===== src/rtl/rr_arbiter_n_pkg.sv =====
// rr_arbiter_n_pkg: shared state encoding, sizing helper and default parameters
package rr_arbiter_n_pkg;
   typedef enum logic {IDLE = 1'b0, BUSY = 1'b1} state_t;
   localparam int RR_N_DEF = 4;
   localparam int RR_MAX_HOLD_DEF = 8;
   function automatic int clog2(input int v);
      int r;
      r = 0;
      while ((1 << r) < v) r++;
      return (r < 1) ? 1 : r;
   endfunction
endpackage


===== src/rtl/rr_arbiter_n_pick.sv =====
// rr_pick: round-robin winner search from ptr as a double-width masked priority encoder
module rr_pick
   import rr_arbiter_n_pkg::*;
#(
   parameter int N = RR_N_DEF,
   localparam int W = clog2(N)
) (
   input  logic [N-1:0] req,
   input  logic [W-1:0] ptr,
   input  logic [N-1:0] excl,
   output logic [N-1:0] win,
   output logic [W-1:0] win_idx,
   output logic         any
);
   logic [N-1:0]   r;
   logic [N-1:0]   hi;
   logic [2*N-1:0] dbl;
   // Lower copy keeps only bits at or above ptr, so the lowest set bit is the wrap-around winner.
   always_comb begin
      r = req & ~excl;
      hi = r & ({N{1'b1}} << ptr);
      dbl = {r, hi};
      win_idx = '0;
      for (int i = 2*N-1; i >= 0; i--)
         if (dbl[i]) win_idx = W'(i % N);
      any = |r;
      win = any ? (N'(1) << win_idx) : '0;
   end
endmodule


===== src/rtl/rr_arbiter_n.sv =====
// rr_arbiter_n: N-way round-robin arbiter with grant locking and bounded hold under contention
module rr_arbiter_n
   import rr_arbiter_n_pkg::*;
#(
   parameter int N = RR_N_DEF,
   parameter int MAX_HOLD = RR_MAX_HOLD_DEF,
   localparam int W = clog2(N),
   localparam int HW = clog2(MAX_HOLD + 1)
) (
   input  logic         clk,
   input  logic         rst,
   input  logic [N-1:0] req,
   output logic [N-1:0] grant,
   output logic [W-1:0] grant_idx,
   output logic         grant_valid
);
   state_t         state, state_nx;
   logic [N-1:0]   grant_nx, excl, win;
   logic [W-1:0]   idx_nx, ptr, ptr_nx, win_idx;
   logic [HW-1:0]  hold_cnt, hold_nx;
   logic           any, owner_req, others, hold_full, force_rot;
   rr_pick #(.N(N)) u_pick (
      .req     (req),
      .ptr     (ptr),
      .excl    (excl),
      .win     (win),
      .win_idx (win_idx),
      .any     (any)
   );
   always_comb begin
      owner_req = (state == BUSY) && req[grant_idx];
      others = |(req & ~grant);
      hold_full = (MAX_HOLD != 0) && (hold_cnt == HW'(MAX_HOLD));
      force_rot = owner_req && hold_full && others;
      excl = force_rot ? grant : '0;
      state_nx = state;
      grant_nx = grant;
      idx_nx = grant_idx;
      ptr_nx = ptr;
      hold_nx = hold_cnt;
      if ((!owner_req && any) || force_rot) begin
         state_nx = BUSY;
         grant_nx = win;
         idx_nx = win_idx;
         ptr_nx = (win_idx == W'(N-1)) ? '0 : win_idx + 1'b1;
         hold_nx = HW'(1);
      end else if (!owner_req) begin
         state_nx = IDLE;
         grant_nx = '0;
         idx_nx = '0;
      end else if (MAX_HOLD != 0 && !hold_full) begin
         hold_nx = hold_cnt + 1'b1;
      end
   end
   always_ff @(posedge clk) begin
      if (rst) begin
         state <= IDLE;
         grant <= '0;
         grant_idx <= '0;
         grant_valid <= 1'b0;
         ptr <= '0;
         hold_cnt <= '0;
      end else begin
         state <= state_nx;
         grant <= grant_nx;
         grant_idx <= idx_nx;
         grant_valid <= |grant_nx;
         ptr <= ptr_nx;
         hold_cnt <= hold_nx;
      end
   end
endmodule


===== config.mk =====
export PLATFORM = ihp-sg13g2
export DESIGN_NAME = rr_arbiter_n
export DESIGN_NICKNAME = d
export VERILOG_FILES = /design/src/rtl/rr_arbiter_n_pkg.sv /design/src/rtl/rr_arbiter_n_pick.sv /design/src/rtl/rr_arbiter_n.sv
export SDC_FILE = /design/constraint.sdc
export NUM_CORES = 1
export LEC_CHECK = 0
export BUFFER_PORTS_ARGS = -buffer_cell sg13g2_buf_2
export CAP_MARGIN = 10
export CORE_MARGIN = 30
export CORE_UTILIZATION = 45
export DETAILED_ROUTE_END_ITERATION = 10
export SLEW_MARGIN = 10
export SYNTH_ARGS = -nofsm -noshare
export SYNTH_HDL_FRONTEND = slang
export SYNTH_SLANG_ARGS = --single-unit

===== constraint.sdc =====
create_clock -name clk -period 1.7 [get_ports clk]
set_input_delay 0.085 -clock clk [delete_from_list [all_inputs] [get_ports clk]]
set_output_delay 0.085 -clock clk [all_outputs]
set_load 0.03 [all_outputs]

Word-level counts from Yosys, hierarchy flattened. Cells that the tools add are included.

Equality and inequality tests: 4. Order comparisons: 1. Add/subtract/negate cells: 2. Reductions and logical operators: 13. Shifts and indexed selects: 2. Multiplexer cells: 22. Bitwise gates (word level): 6.

Operators with widths (count): two-way mux 2 bit (11); two-way mux 4 bit (4); AND 4 bit (3); OR reduction 4 bit (3); inverter 4 bit (2); two-way mux 1 bit (6); adder 4 x 1 -> 4 bit, second input constant (1); equality test 4 bit, second input constant (1); logical AND 1 bit (4); != test 2 x 1 -> 1 bit, second input constant (2); AND reduction 2 bit (2); << shifter 1 x 2 -> 4 bit, first input constant (1); << shifter 4 x 2 -> 4 bit, first input constant (1); less-than comparator 2 x 3 -> 1 bit, second input constant (1); adder 2 x 1 -> 2 bit, second input constant (1); binary-select mux 1 bit (select 2 bit) (1); equality test 2 bit, second input constant (1); nonzero test 2 bit (1); OR reduction 2 bit (1); logical NOT 1 bit (1); logical OR 1 bit (1); inverter 1 bit (1).

Bits of input ports: 6. Word-level logic and storage cells: 57. Output and inout bits: 7. Flip-flop bits (word level): 14.

Logic depth before layout (Yosys ltp). Gate-level depths: netlist (run 1).

Depth after elaboration: 20. Gate-level depth with buffers: 8. Depth with buffers taken out: 7.

Hierarchy. A second synthesis (run 1) with hierarchy kept.

Cells, all modules: 123. Area, all modules: 1768.9 um^2.

By module, submodules not included: rr_arbiter_n (times used 1, cells each 89, area an instance 1437.0 um^2); rr_pick (times used 1, cells each 34, area an instance 332.0 um^2).

Worst setup path before layout (run 1). Ideal clock, no wire load.

Kind: register -> register. Start: register grant_idx[0]. End: register hold_cnt[2]. Setup slack: 0.300 ns. Arrival: 1.279 ns. Cell stages (with the launch flop): 9. Path buffers: 1. Path through: dfrbpq_1 > mux2_1 > a22oi_1 > buf_4 > nand3b_1 > a221oi_1 > a21o_1 > nand2_2 > nor2_1.

Cells in the longest elaborated chain, start to end: 12. Elaborated cells between the ends (all ways): 14. Classes of those cells: mux: 3; bitwise: 2; reduce/logical: 9.

Ends and longest elaborated chain: start: declaration (RTL line rr_arbiter_n.sv:14) `output logic [W-1:0] grant_idx,`; start signal: assignment (RTL line rr_arbiter_n.sv:66) `grant_idx <= idx_nx;`; binary-select mux 1 bit (select 2 bit) (*) (RTL line rr_arbiter_n.sv:31) `owner_req = (state == BUSY) && req[grant_idx];`; two-way mux 1 bit (not written as such) (*) (RTL line rr_arbiter_n.sv:31); logical AND 1 bit (*) (RTL line rr_arbiter_n.sv:31); logical AND 1 bit (2 in series) (RTL line rr_arbiter_n.sv:34) `force_rot = owner_req && hold_full && others;`; two-way mux 4 bit (RTL line rr_arbiter_n.sv:35) `excl = force_rot ? grant : '0;`; inverter 4 bit (RTL line rr_arbiter_n_pick.sv:20) `r = req & ~excl;`; AND 4 bit (RTL line rr_arbiter_n_pick.sv:20); OR reduction 4 bit (RTL line rr_arbiter_n_pick.sv:26) `any = |r;`; logical AND 1 bit (RTL line rr_arbiter_n.sv:41) `if ((!owner_req && any) || force_rot) begin`; logical OR 1 bit (RTL line rr_arbiter_n.sv:41); OR reduction 2 bit (no line); end signal: assignment (RTL line rr_arbiter_n.sv:69) `hold_cnt <= hold_nx;`; end: declaration (RTL line rr_arbiter_n.sv:20) `logic [HW-1:0] hold_cnt, hold_nx;`.

Every way passes the cells marked *; elsewhere a longest branch is shown, timed or not. The select of a mux whose other input is x is not followed. A chain may end at the register's enable or synchronous reset.

Final worst setup path (run 1). Same ends and word-level chain as after synthesis.

==> results of run 1 <==
==> metal layers <==
layer   up-vias  part of all wire [%]
Metal1      512                     -
Metal2      456                    54
Metal4        0                   2.1
Metal3       13                    44
Metal5        -                     0
==> final timing paths <==
| kind | slack [ps] | cells past startpoint | end |
|---|---|---|---|
| setup / recovery | 160 | 8 | hold_cnt[2] |
| hold / removal | 90 | 2 | grant[2] |
| setup reg to reg | 160 | 8 | hold_cnt[2] |
| hold reg to reg | 350 | 2 | grant_idx[0] |
==> synth_stat cells, drive strengths merged <==
master and count:
inv 9, nand3b 4, nor4 2, nand2b 2
or4 6, buf 2, or3 2, tiehi 1
mux2 3, nand2 14, nand3 3, nor3 5
o21ai 8, nor2 9, nor2b 9, dfrbpq 14
xor2 1, a21o 2, a221oi 6, or2 2
a21oi 7, xnor2 3, and2 7, a22oi 5
==> power groups by stage <==
stage / Sequential [uW] / Combinational (uW) / Clock (uW)
final: 503 / 193 / 100
after global routing: 506 / 211 / 117
after CTS: 502 / 188 / 109
after detailed placement: 513 / 186 / 0
after global placement: 513 / 185 / 0
after floorplan: 527 / 115 / 0
==> metrics by stage <==
stage | utilization (%) | instance area (um^2) | instances
detailed placement | 53.1 | 2020 | 153
finish | 54.4 | 2070 | 159
global route | 54.4 | 2070 | 159
CTS | 53.8 | 2050 | 156
floorplan | - | 1900 | 139
global placement | 53.1 | 2020 | 153
==> flip-flops by register name (all words and copies together) (netlist names) <==
| register | cells |
|---|---|
| state | 1 |
| grant_idx | 2 |
| grant | 4 |
| hold_cnt | 4 |
| grant_valid | 1 |
| ptr | 2 |
==> final cells by class <==
type / count / area [um^2] / area share [%]
sequential: 14 / 686 / 33.1
tie: 14 / 102 / 4.91
clock buffer: 3 / 27.2 / 1.31
inverter: 9 / 50.8 / 2.45
multi-input combinational: 100 / 1040 / 50.4
timing repair buffer: 19 / 161 / 7.80
==> kinds of logic (layout without fill, tap and decap cells) <==
family / Yosys count / after routing / synth area share, %
AOI/OAI and AO/OA: 28 / 28 / 17.0
xor gates and xnor gates: 4 / 4 / 3.21
buffers and inverters: 11 / 31 / 4.01
DFF: 14 / 14 / 37.9
muxes: 3 / 3 / 3.01
other: 1 / 14 / 0.401
and+or+nand+nor: 65 / 65 / 34.4
==> metrics.md, run 1 <==
| Metric | Value |
|---|---|
| Power Density | just under 400 mW/mm^2 |
| Hold_ws | roughly 86 ps |
| Pre-antenna DRT Iters | 4 |
| Clock Sinks | 14 |
| Reg power frac | a little over three fifths |
| Critical Setup Path Class | reg -> reg |
| Top post-synthesis cells by area | dfrbpq_1, nand2_1, a221oi_1 |
| Clock transition at path regs | 80 ps |
| Slowest stage delay, CP | ~270 ps |
| Critical R2R Launch | grant_idx[0] |
| LEAKAGE | ~0.11 uW |
| Initial antenna violation count | 0 |
| Share of cells above drive strength 1 | approximately an eighth |
| Post-CTS resize count | 0 |
| Status | complete, no violations |
| Final setup vio count | 0 |
| Combinational Power Share | about a quarter |
| Slew margin rel. | between 80% and 90% |
| Iter 0 DRT Violations | 76 |
| Nets | 167 |
| CTS Buf Count | 3 |
| WL Metal2 | between 2000 and 2500 um |
| Crit path launch | grant_idx[0] |
| Post-route ant nets | 0 |
| Final WL | ~3700 um |
| Hold Fails Final Rpt | 0 |
| Area share of the largest cell type after synthesis | 37.9% |
| Diode count | 0 |
| GRT Metal3 Usage | slightly below 5% |
| Critical Path Fanout Max | 6 |
| Vias | approximately 980 |
| Tcrit/Tclk final | ~91% |
| Avg Vias per Cell | 6.17 |
| Layout Skew | about 5.2 ps |
| Flops & latches, synth | 14 |
| Filler cells | between 200 and 250 |
| Post-CTS Setup Bufs | 0 |
| Total GRT Usage | between 3 and 4% |
| Max cap viols | 0 |
| Worst setup margin | 158 ps |
| Synthesized area per cell | around 14 um^2 |
| Crit-path cells | mux2_1, a22oi_1, buf_2, or4_1, a22oi_1, a21o_1, nand2_2, nor2_1 |
| CP delay by family, top | compound AO/OA/AOI/OAI gates |
| Max Clk Rate | 648 MHz |
| IR drop worst, VDD | between 4 and 5 mV |
| RePlAce Congestion | 0.487 |
| Minimum clock period | roughly 1500 ps |
| Area grow syn2layout | 14.4% |
| Power share of the clock group | about an eighth |
| Max-fanout violation count | 0 |
| Switch share | around a quarter |
| Synth Warn # | 1 |
| Cell taking the most area after synthesis | dfrbpq_1 |
| CP endpoint kind | flip-flop |
| Die height | approximately 120 um |
| WL/cell | between 20 and 25 um |
| Skew-Pair Late Insertion Delay | ~170 ps |
| Commonest non-fill, non-tap cells in the layout | buf_2, dfrbpq_1, tiehi |
| Slowest cell on crit path | a22oi_1 |
| Most common cell after layout, fill and taps aside | buf_2 |
| Grt peak-use layer | Metal2 |
| IO buf count | 12 |
| Core box area | between 0.003 and 0.004 mm^2 |
| Worst path arrival time | 1590 ps |
| Pre-CTS setup slack | around 140 ps |
| Buf/Inv on CP | 1 |
| Die width | about 120 um |
| FP Rows | 16 |
| H-Tree Depth | 1 |
| Post-synthesis sequential area ratio | approximately 38% |
| Synth unique cells | 30 |
| Number of global-route vias before repair | 946 |
| Metal4 WL post-DR | 77 um |
| Worst-margin pin slew | a little over 300 ps |
| Post-layout total power | about 800 uW |
| RSZ-0062 raised after global routing | false |
| Post-Syn Area | roughly 0.0018 mm^2 |
| Boundary pin count | 13 |
| WL Metal3 | between 1500 and 2000 um |
| Maximum root-to-sink buffer count | 2 |
| Final setup TNS | 0 ps |
| CP dominant cell by count | a22oi_1 |
| First-pass GRT wire length | between 5000 and 6000 um |
| Max Slew Vio Count | 0 |
| Hold Crit Start | rst |
| Largest net degree at the start of global routing | 9 |
| Critical Path Source Type | flip-flop |
| Post-DP HPWL | around 3000 um |
| GR Util Metal2 | a little under a tenth |
| Worst EP required | about 1800 ps |
| Metal4 usage | 0% |
| Overflow left after global routing | 0 |
| Int Pwr | 594 uW |
| TritonCTS clock tree | built |
| Min-delay worst type | in -> reg |
| Starting Density | a little under half |
| Well Taps | 0 |
| Residual DRC | 0 |
| Net Sw Power | roughly 200 uW |
| Die area | ~0.015 mm^2 |
| Clock root buffer | buf_2 |
| Post-CTS Hold Buffers | 0 |
| Post-Synthesis Cells | between 100 and 150 |
Note: power is estimated with default switching activity, not from simulation.
==> run 2, diff against run 1 <==
--- a/config.mk
+++ b/config.mk
@@ -10,6 +10,7 @@
 export CORE_MARGIN = 30
 export CORE_UTILIZATION = 45
 export DETAILED_ROUTE_END_ITERATION = 10
+export PLACE_DENSITY = 0.66
 export SLEW_MARGIN = 10
 export SYNTH_ARGS = -nofsm -noshare
 export SYNTH_HDL_FRONTEND = slang
==> run 2 against run 1 <==
Combinational power down 4%. Fmax down 0.63%. Global-route usage down 0.18 points. Hold slack better by 7.9 ps. Critical path type unchanged. Cell count down 1.3%. Via count down 0.51%. Power down 0.26%.
==> metrics.md, run 2 (synthesis results as in run 1) <==
| Metric | Value |
|---|---|
| Status | complete, no violations |
| Post-CTS resize count | 0 (unchanged) |
| Top flop regs | grant (4), hold_cnt (4) |
| Initial antenna violation count | 0 (unchanged) |
| Hold Crit Start | rst |
| Skew-Pair Late Insertion Delay | 180 ps (about the same) |
| Clock root buffer | buf_2 |
| Worst setup margin | 148 ps (-9.76 ps) |
| Minimum clock period | 1550 ps (+9.76 ps) |
| Overflow left after global routing | 0 (unchanged) |
| Max Clk Rate | 644 MHz (-0.63%) |
| Post-layout total power | 794 uW (-0.26%) |
| Tcrit/Tclk final | 91.3% (+0.57 points) |
| Starting Density | 47.6% (unchanged) |
| Total GRT Usage | 3.19% (-0.18 points) |
| TritonCTS clock tree | built |
| Die area | 0.0152 mm^2 (unchanged) |
| Layout Cells excl Fill | 157 (-1.3%) |
| CP endpoint kind | flip-flop |
| Critical Path Source Type | flip-flop |
| Worst path arrival time | 1610 ps (+20 ps) |
| Iter 0 DRT Violations | 92 (+21%) |
| Maximum root-to-sink buffer count | 2 (unchanged) |
| Final WL | 3480 um (-7.0%) |
| Max-fanout violation count | 0 (unchanged) |
| Clock Sinks | 14 (unchanged) |
| Nets | 165 (-1.2%) |
| Commonest non-fill, non-tap cells in the layout | buf_2, dfrbpq_1, tiehi |
| H-Tree Depth | 1 (unchanged) |
| IO buf count | 12 (unchanged) |
| Reg2reg path depth | 7 (-1) |
| Slew margin rel. | 88.5% (+0.58 points) |
| Pre-CTS setup slack | 208 ps (+65.0 ps) |
| Area grow syn2layout | 13.5% |
| RePlAce Congestion | 0.483 (-0.70%) |
| Placed cell areas | 0.00203 mm^2 (+0.36%) |
| Largest net degree at the start of global routing | 9 (unchanged) |
| Number of global-route vias before repair | 989 (+4.5%) |
| Most common cell after layout, fill and taps aside | buf_2 |
| WL/cell | 22.1 um (-5.8%) |
| Pre-antenna DRT Iters | 4 (unchanged) |
| FP Rows | 16 (unchanged) |
| Critical Setup Path Class | reg -> reg |
| Final Cell Area | 0.00205 mm^2 (-0.79%) |
| Worst-margin pin slew | 288 ps (-14.4 ps) |
| Critical Path Fanout Max | 8 (+2) |
| Residual DRC | 0 (unchanged) |
| Worst EP required | 1760 ps (about the same) |
| Die height | 123 um (unchanged) |
| Power Density | 387 mW/mm^2 (+0.53%) |
| Min-delay worst type | in -> reg |
| Clock transition at path regs | 90 ps (about the same) |
| Die width | 123 um (unchanged) |
| Post-DP HPWL | 2780 um (-8.0%) |
| Final setup vio count | 0 (unchanged) |
| Well Taps | 0 (unchanged) |
| Endpoint, Worst Hold | grant[3] |
| Avg Vias per Cell | 6.22 (+0.76%) |
| Placed Cells | 154 (+0.65%) |
| First-pass GRT wire length | 5640 um (-5.4%) |
| WHS Path Cells | 2 (unchanged) |
| Diode count | 0 (unchanged) |
| Post-CTS Setup Bufs | 0 (unchanged) |
| CTS Buf Count | 3 (unchanged) |
| Max Slew Vio Count | 0 (unchanged) |
| Boundary pin count | 13 (unchanged) |
| IR drop worst, VDD | 3.94 mV (-3.8%) |
| LEAKAGE | 0.114 uW (+2.6%) |
| Reg2reg end | hold_cnt[1] |
| Max cap viols | 0 (unchanged) |
| Core box area | 0.00380 mm^2 (unchanged) |
| Post-CTS Hold Buffers | 0 (unchanged) |
| Critical R2R Launch | grant_idx[0] |
| Post-route ant nets | 0 (unchanged) |
| Layout Skew | 10.9 ps (+5.70 ps) |
| Final setup TNS | 0 ps (unchanged) |
| Share of cells above drive strength 1 | 12.7% (-0.47 points) |
| Hold Fails Final Rpt | 0 (unchanged) |
| R2R Setup Slk | 150 ps (about the same) |
| RSZ-0062 raised after global routing | false |
| Vias | 976 (-0.51%) |
==> run 2: cell count changes in the layout (fill, tap and decap cells not counted), sizes merged <==
| cell | delta |
|---|---|
| buf | -2 |
==> run 2: stage by stage <==
stage | util, % | hold slack (ps)
after floorplan | - | 138
after global placement | 53.3 | 288
after detailed placement | 53.3 | 290
after CTS | 54.0 | 84.2
after global routing | 54.0 | 88.5
final | 54.0 | 93.9
==> run 2: worst max path at each step <==
stage	start	end	depth (start not counted)
final	grant_idx[0]	hold_cnt[1]	7
after global placement	grant_idx[0]	grant[0]	7
after floorplan	grant_idx[0]	hold_cnt[2]	8
after CTS	grant_idx[0]	hold_cnt[1]	7
after global routing	grant_idx[0]	grant[1]	7
after detailed placement	grant_idx[0]	hold_cnt[1]	7
==> run 2: critical path, stage by stage (launching register included) <==
cell      delay (ps)
dfrbpq_1         240
mux2_1           150
a22oi_1          170
or4_1            260
a22oi_1          250
a21o_1           210
nand2_2           90
nor2_1            70
==> run 2: cell type report <==
cell class	instances	area (um^2)
Timing Repair Buffer	17	145
Inverter	9	50.8
Tie cell	14	102
Fill cell	232	1750
Clock buffer	3	27.2
Multi-Input combinational cell	100	1040
Sequential cell	14	686
==> run 2: per-layer routing <==
layer	share of wire, %	vias up	wire (um)	global-route usage, %
Metal2	53	433	1830	8.12
Metal5	0.14	-	5	0
Metal3	44	32	1520	4.99
Metal1	-	509	-	-
Metal4	3.4	2	119	0
==> run 2: power breakdown <==
part / internal (uW) / switching, uW
logic: 73.6 / 113
registers: 482 / 21.3
clock network: 35.8 / 68.9
total: 591 / 203
